`src/rtl/pipo_load_arbiter.sv`:
```
// Two-requester round-robin arbiter that loads a shared PIPO register.
// Each transfer goes through IDLE -> LOAD -> FULL, and the consumer releases FULL with rd_ack.
module pipo_load_arbiter #(
    parameter int WIDTH = 8
) (
    input  logic             clk,
    input  logic             reset,
    input  logic             req0,
    input  logic [WIDTH-1:0] data0,
    input  logic             req1,
    input  logic [WIDTH-1:0] data1,
    input  logic             rd_ack,
    output logic             load,
    output logic [WIDTH-1:0] pdata,
    output logic             gnt0,
    output logic             gnt1,
    output logic             owner,
    output logic             q_valid,
    output logic             busy
);

    localparam logic [1:0] IDLE = 2'd0;
    localparam logic [1:0] LOAD = 2'd1;
    localparam logic [1:0] FULL = 2'd2;

    logic [1:0]       state_q, state_d;
    logic             load_q, load_d;
    logic             gnt0_q, gnt0_d;
    logic             gnt1_q, gnt1_d;
    logic             owner_q, owner_d;
    logic             q_valid_q, q_valid_d;
    logic             busy_q, busy_d;
    logic [WIDTH-1:0] pdata_q, pdata_d;
    logic             winner;

    // On a contested request, the requester that did not win last time takes the grant.
    always_comb begin
        winner = 1'b0;
        if (req0 && req1) begin
            winner = ~owner_q;
        end else if (req1) begin
            winner = 1'b1;
        end
    end

    always_comb begin
        state_d   = state_q;
        load_d    = 1'b0;
        gnt0_d    = 1'b0;
        gnt1_d    = 1'b0;
        owner_d   = owner_q;
        pdata_d   = pdata_q;
        q_valid_d = q_valid_q;
        busy_d    = busy_q;
        case (state_q)
            IDLE: begin
                if (req0 || req1) begin
                    state_d = LOAD;
                    load_d  = 1'b1;
                    busy_d  = 1'b1;
                    owner_d = winner;
                    gnt0_d  = ~winner;
                    gnt1_d  = winner;
                    pdata_d = winner ? data1 : data0;
                end
            end
            LOAD: begin
                state_d   = FULL;
                q_valid_d = 1'b1;
                busy_d    = 1'b1;
            end
            FULL: begin
                if (rd_ack) begin
                    state_d   = IDLE;
                    q_valid_d = 1'b0;
                    busy_d    = 1'b0;
                end
            end
            default: begin
                state_d   = IDLE;
                q_valid_d = 1'b0;
                busy_d    = 1'b0;
            end
        endcase
    end

    // owner resets to 1 so that requester 0 wins the first contested arbitration.
    always_ff @(posedge clk or negedge reset) begin
        if (!reset) begin
            state_q   <= IDLE;
            load_q    <= 1'b0;
            gnt0_q    <= 1'b0;
            gnt1_q    <= 1'b0;
            owner_q   <= 1'b1;
            q_valid_q <= 1'b0;
            busy_q    <= 1'b0;
            pdata_q   <= '0;
        end else begin
            state_q   <= state_d;
            load_q    <= load_d;
            gnt0_q    <= gnt0_d;
            gnt1_q    <= gnt1_d;
            owner_q   <= owner_d;
            q_valid_q <= q_valid_d;
            busy_q    <= busy_d;
            pdata_q   <= pdata_d;
        end
    end

    assign load    = load_q;
    assign pdata   = pdata_q;
    assign gnt0    = gnt0_q;
    assign gnt1    = gnt1_q;
    assign owner   = owner_q;
    assign q_valid = q_valid_q;
    assign busy    = busy_q;

endmodule
```
`config.mk`:
```
export PLATFORM = ihp-sg13g2
export DESIGN_NAME = pipo_load_arbiter
export DESIGN_NICKNAME = d
export VERILOG_FILES = /design/src/rtl/pipo_load_arbiter.sv
export SDC_FILE = /design/constraint.sdc
export NUM_CORES = 1
export LEC_CHECK = 0
export BUFFER_PORTS_ARGS = -buffer_cell sg13g2_buf_1
export CORE_MARGIN = 20
export CORE_UTILIZATION = 30
export CTS_CLUSTER_SIZE = 7
export DETAILED_ROUTE_END_ITERATION = 7
export MAX_ROUTING_LAYER = Metal4
export SLEW_MARGIN = 0
export SYNTH_ARGS = -nofsm -noshare
export SYNTH_HDL_FRONTEND = slang
export SYNTH_SLANG_ARGS = --single-unit
```
`constraint.sdc`:
```
create_clock -name clk -period 1.85 [get_ports clk]
set_input_delay 0.185 -clock clk [delete_from_list [all_inputs] [get_ports clk]]
set_output_delay 0.185 -clock clk [all_outputs]
set_load 0.01 [all_outputs]
```
==> impl_metrics.env, run 1 <==
export IMPL_status="finished clean"
export IMPL_fanout_violations=0
export IMPL_globalRoute_totalOverflow=0
export IMPL_coreArea_sq_um=4830
export IMPL_first_iter_violations=61
export IMPL_path_clk_slew_ns=0.03
export IMPL_cp_top_family="buffers and inverters"
export IMPL_ys_types=19
export IMPL_fin_crit_sh_pct=50.2
export IMPL_ioPinCount=35
export IMPL_synth_xor_area_share_pct=0
export IMPL_n_antenna_cell=0
export IMPL_syn_area_sq_um=1520
export IMPL_tns_ns=0
export IMPL_gp_congestion=0.626
export IMPL_final_hold_violation_count=0
export IMPL_final_common_cell="buf_1"
export IMPL_p_leak_nw=196
export IMPL_cts_buffers=5
export IMPL_die_w_um=111
export IMPL_clk_path_buf_depth=2
export IMPL_post_cts_setup_buffers=0
export IMPL_dr_pass1_iters=4
export IMPL_grt_pass1_vias=712
export IMPL_fill_cells=330
export IMPL_chipHeight_um=111
export IMPL_row_count=18
export IMPL_peakVddDrop_v=0.00447
export IMPL_root_buffer="buf_4"
export IMPL_muxShareOfSynthArea_pct=1.19
export IMPL_slew_headroom_pct=90.9
export IMPL_ys_warn_count=1
export IMPL_clkLatencyLatePin_ns=0.18
export IMPL_htreeDepth=2
export IMPL_postCtsResizedCells=0
export IMPL_rsz0062_at_grt="no"
export IMPL_wl_um=3120
export IMPL_postRouteAntennaNets=0
export IMPL_area_delta_synth_final_pct=17.1
export IMPL_antenna_found_initial=0
export IMPL_numPortBuffers=34
export IMPL_synth_comb_area_leader="compound AO/OA/AOI/OAI gates"
export IMPL_cp_arrival_ns=0.98
export IMPL_routedWlPerCell_um=24.8
export IMPL_synth_compound_gate_area_share_pct=20.5
export IMPL_path_max_fanout=8
export IMPL_hold_ws_ns=0.184
export IMPL_netlist_instances=84
export IMPL_layout_drive_gt1_share_pct=8.73
export IMPL_max_freq_mhz=1080
export IMPL_final_min_clock_period_ns=0.928
export IMPL_max_cap_violations=0
export IMPL_taps=0
export IMPL_cts_tree="done"
export IMPL_fin_skew_ns=0.00336
export IMPL_initial_core_util_pct=31.5
export IMPL_dieArea_sq_um=12400
export IMPL_hp_class="in -> reg"
export IMPL_ys_ff_latch=16
export IMPL_cts_sinks=16
export IMPL_final_cell_mix="buf_1, dfrbpq_1, inv_1, o21ai_1, and2_1"
export IMPL_dpl_hpwl_um=2620
export IMPL_required_ns=1.90
export IMPL_post_route_drc_count=0
export IMPL_critPathCaptureType="register"
export IMPL_worstPathBufferInverterCount=4
export IMPL_power_density_nw_per_um2=712
export IMPL_ys_seq_area_share_pct=51.4
export IMPL_post_drt_via_cell_ratio=5.58
export IMPL_max_stage_delay_ns=0.20
export IMPL_track_usage_pct=5.27
export IMPL_finalMaxSlewViolations=0
export IMPL_worst_slew_pin_slew_ns=0.229
export IMPL_cp_common_cell="buf_1"
export IMPL_cts_hold_buf=0
export IMPL_syn_nets=105
export IMPL_worstSetupPathType="in -> reg"
export IMPL_num_vias=703
export IMPL_setup_violations=0
export IMPL_path_cells="buf_1 -> inv_16 -> buf_1 -> buf_1 -> a221oi_1 -> a22oi_1"
export IMPL_synth_simple_area_share_pct=12.7
export IMPL_grt_pass1_wl_um=4820
export IMPL_slowest_stage="buf_1"
export IMPL_cp_start_kind="primary input"
export IMPL_syn_avg_cell_area_sq_um=18.1
export IMPL_nets=149
export IMPL_grt_max_degree=9
metal layers:
metal / share of wire [%] / global-route usage (%) / vias to the layer above / wire length [um]
Metal3: 39 / 5.08 / 14 / 1220
Metal4: 1.7 / 0 / 0 / 54
Metal2: 59 / 10.8 / 300 / 1850
Metal5: 0 / - / - / 0
Metal1: - / - / 389 / -
cell usage after synthesis:
| cell | number | area [sq um] |
|---|---|---|
| a221oi_1 | 8 | 116 |
| a22oi_1 | 8 | 86.8 |
| and2_1 | 9 | 81.6 |
| buf_16 | 2 | 90.7 |
| buf_2 | 2 | 18.1 |
| dfrbpq_1 | 16 | 784 |
| inv_1 | 12 | 65.3 |
| inv_16 | 1 | 34.5 |
| inv_2 | 1 | 7.26 |
| mux2_1 | 1 | 18.1 |
| nand2_1 | 2 | 14.5 |
| nand2_2 | 1 | 10.9 |
| nand2b_1 | 2 | 18.1 |
| nand2b_2 | 1 | 14.5 |
| nor2_1 | 3 | 21.8 |
| nor2b_2 | 1 | 12.7 |
| o21ai_1 | 12 | 109 |
| or2_1 | 1 | 9.07 |
| or2_2 | 1 | 10.9 |
worst min-delay path: cells and delay by family:
kind	cells	cell delay, ns
AOI/OAI and AO/OA	2	0.09
buffers and inverters	1	0.05
cell families (layout without fill, tap and decap cells):
| family | count (synthesis) | count (layout) |
|---|---|---|
| compound gates | 28 | 28 |
| buf+inv | 18 | 60 |
| flops | 16 | 16 |
| mux | 1 | 1 |
| simple gates | 21 | 21 |
worst paths after layout:
path                       startpoint        to  slack (ns)  cells past startpoint
min                          data0[7]  pdata[7]        0.18                      3
max in group asynchronous       reset     owner        1.34                      2
min in group asynchronous       reset  pdata[5]        0.22                      1
max reg2reg                state_q[0]     owner        0.93                      5
min reg2reg                  pdata[0]  pdata[0]        0.30                      2
max                              req1  pdata[7]        0.92                      6
metrics by stage:
| step | util (%) | setup WS [ns] | cell area (sq um) | power (mW) | instances |
|---|---|---|---|---|---|
| after global routing | 36.9 | 0.851 | 1790 | 1.35 | 126 |
| after global placement | 35.4 | 0.771 | 1710 | 1.10 | 121 |
| after CTS | 36.9 | 0.934 | 1790 | 1.29 | 126 |
| after floorplan | - | 1.16 | 1520 | 0.976 | 84 |
| after detailed placement | 35.4 | 0.744 | 1710 | 1.11 | 121 |
| final | 36.9 | 0.922 | 1790 | 1.27 | 126 |
report_power, final:
group	switching, mW	total (mW)	internal (mW)
clock	0.0716	0.170	0.0987
sequential	0.0572	0.742	0.685
combinational	0.209	0.358	0.149
final cells by class:
class                   instances  area, sq um  area share (%)
multi-input cells              50          524            29.4
inverters                      14          107            6.00
clock buffers                   5         72.6            4.07
flip-flops and latches         16          784            43.9
repair buffers                 41          298            16.7
flip-flops by register name (all words and copies together), names as in the netlist:
register  flops
busy          1
gnt0          1
gnt1          1
load          1
owner         1
pdata         8
q_valid       1
state_q       2
No activity file was read; power rests on OpenSTA's default activity.
==> run 2, diff against run 1 <==
==> constraint.sdc (replaced) <==
create_clock -name clk -period 0.95 [get_ports clk]
set_input_delay 0.095 -clock clk [delete_from_list [all_inputs] [get_ports clk]]
set_output_delay 0.095 -clock clk [all_outputs]
set_load 0.01 [all_outputs]
==> impl_metrics.env, run 2 (same netlist as run 1, synthesis figures left out) <==
export IMPL_dieArea_sq_um=12400
export IMPL_grt_pass1_vias=757
export IMPL_path_max_fanout=6
export IMPL_cts_buffers=5
export IMPL_reg2reg_depth=4
export IMPL_cts_tree="done"
export IMPL_nets=151
export IMPL_final_common_cell="buf_1"
export IMPL_dpl_hpwl_um=2600
export IMPL_row_count=18
export IMPL_gp_congestion=0.630
export IMPL_path_cells="nand2b_2 -> buf_1 -> a221oi_1 -> a22oi_1"
export IMPL_final_hold_violation_count=0
export IMPL_required_ns=1.01
export IMPL_hp_start="data0[2]"
export IMPL_dr_pass1_iters=4
export IMPL_final_util_pct=37.7
export IMPL_placed_cells=123
export IMPL_layout_drive_gt1_share_pct=10.2
export IMPL_numPortBuffers=34
export IMPL_cp_arrival_ns=0.86
export IMPL_clk_path_buf_depth=2
export IMPL_final_cell_mix="buf_1, dfrbpq_1, inv_1, o21ai_1, and2_1"
export IMPL_p_seq_share_pct=57.3
export IMPL_wl_um=3170
export IMPL_worst_slew_pin_slew_ns=0.242
export IMPL_final_min_clock_period_ns=0.802
export IMPL_die_w_um=111
export IMPL_grt_max_degree=9
export IMPL_num_vias=713
export IMPL_clkLatencyLatePin_ns=0.18
export IMPL_root_buffer="buf_4"
export IMPL_p_comb_share_pct=29.2
export IMPL_max_stage_delay_ns=0.18
export IMPL_antenna_found_initial=0
export IMPL_rr_startpoint="owner"
export IMPL_fin_crit_sh_pct=84.4
export IMPL_rrSetupSlack_ns=0.15
export IMPL_post_cts_setup_buffers=0
export IMPL_coreArea_sq_um=4830
export IMPL_cp_start_kind="register"
export IMPL_hp_class="in -> reg"
export IMPL_initial_core_util_pct=31.5
export IMPL_fanout_violations=0
export IMPL_globalRoute_totalOverflow=0
export IMPL_critPathCaptureType="register"
export IMPL_post_route_drc_count=0
export IMPL_tns_ns=0
export IMPL_sw_frac_of_total_pct=26.7
export IMPL_max_freq_mhz=1250
export IMPL_hold_ws_ns=0.0847
export IMPL_n_antenna_cell=0
export IMPL_status="finished clean"
export IMPL_ioPinCount=35
export IMPL_max_cap_violations=0
export IMPL_power_density_nw_per_um2=1380
export IMPL_fin_skew_ns=0.00314
export IMPL_path_clk_slew_ns=0.04
export IMPL_crit_start="owner"
export IMPL_finalMaxSlewViolations=0
export IMPL_first_iter_violations=29
export IMPL_p_leak_nw=197
export IMPL_regToRegEndpoint="pdata[3]"
export IMPL_postCtsResizedCells=0
export IMPL_cts_sinks=16
export IMPL_postRouteAntennaNets=0
export IMPL_slew_headroom_pct=90.4
export IMPL_final_cells=128
export IMPL_internal_power_mw=1.84
export IMPL_worstSetupPathType="reg -> reg"
export IMPL_largest_reg_flops=8
export IMPL_p_switching_mw=0.669
export IMPL_track_usage_pct=5.29
export IMPL_htreeDepth=2
export IMPL_cts_hold_buf=0
export IMPL_grt_pass1_wl_um=4970
export IMPL_area_delta_synth_final_pct=19.6
export IMPL_chipHeight_um=111
export IMPL_routedWlPerCell_um=24.8
export IMPL_taps=0
export IMPL_setup_violations=0
export IMPL_rsz0062_at_grt="no"
export IMPL_clockPowerShare_pct=13.5
export IMPL_crit_end="pdata[3]"
export IMPL_slowest_stage="dfrbpq_1"
export IMPL_peakVddDrop_v=0.00595
export IMPL_post_drt_via_cell_ratio=5.57
export IMPL_fill_cells=317
## run 2: critical path: cells and delay by family (launching register included)
family | cells | cell delay [ns]
buffers and inverters | 1 | 0.12
flip-flops | 1 | 0.18
AO/OA/AOI/OAI | 2 | 0.24
AND/OR/NAND/NOR | 1 | 0.15
## run 2: power by group through the flow
stage / combinational, mW / clock (mW) / sequential [mW]
after floorplan: 0.408 / 0 / 1.49
after global placement: 0.729 / 0 / 1.44
after detailed placement: 0.750 / 0 / 1.45
after CTS: 0.755 / 0.352 / 1.44
after global routing: 0.834 / 0.380 / 1.46
final: 0.732 / 0.338 / 1.44
## run 2: worst min path at each step
stage               endpoint  slack (ns)  depth (start not counted)
floorplan               busy        0.19                          0
global placement    pdata[1]        0.27                          3
detailed placement  pdata[3]        0.27                          3
CTS                 pdata[3]        0.08                          3
global route        pdata[7]        0.08                          3
finish              pdata[2]        0.08                          3
## run 2: routing by layer
| layer | vias up | routed length (um) | GRT usage, % |
|---|---|---|---|
| Metal1 | 395 | - | - |
| Metal4 | 0 | 62 | 0 |
| Metal5 | - | 0 | - |
| Metal3 | 15 | 1210 | 4.99 |
| Metal2 | 303 | 1900 | 11.0 |
## run 2: final cells by class
cell class              instances  area, sq um  area share, %
clock buffers                   5         72.6           3.98
inverters                      14          107           5.87
multi-input cells              50          524           28.8
flip-flops and latches         16          784           43.0
repair buffers                 43          336           18.4
## run 2: metrics by stage
stage | instance area [sq um] | worst slack (ns) | total power, mW
detailed placement | 1750 | 0.0784 | 2.20
CTS | 1820 | 0.145 | 2.55
global placement | 1750 | 0.105 | 2.17
global route | 1820 | 0.0753 | 2.68
floorplan | 1520 | 0.263 | 1.90
finish | 1820 | 0.148 | 2.51
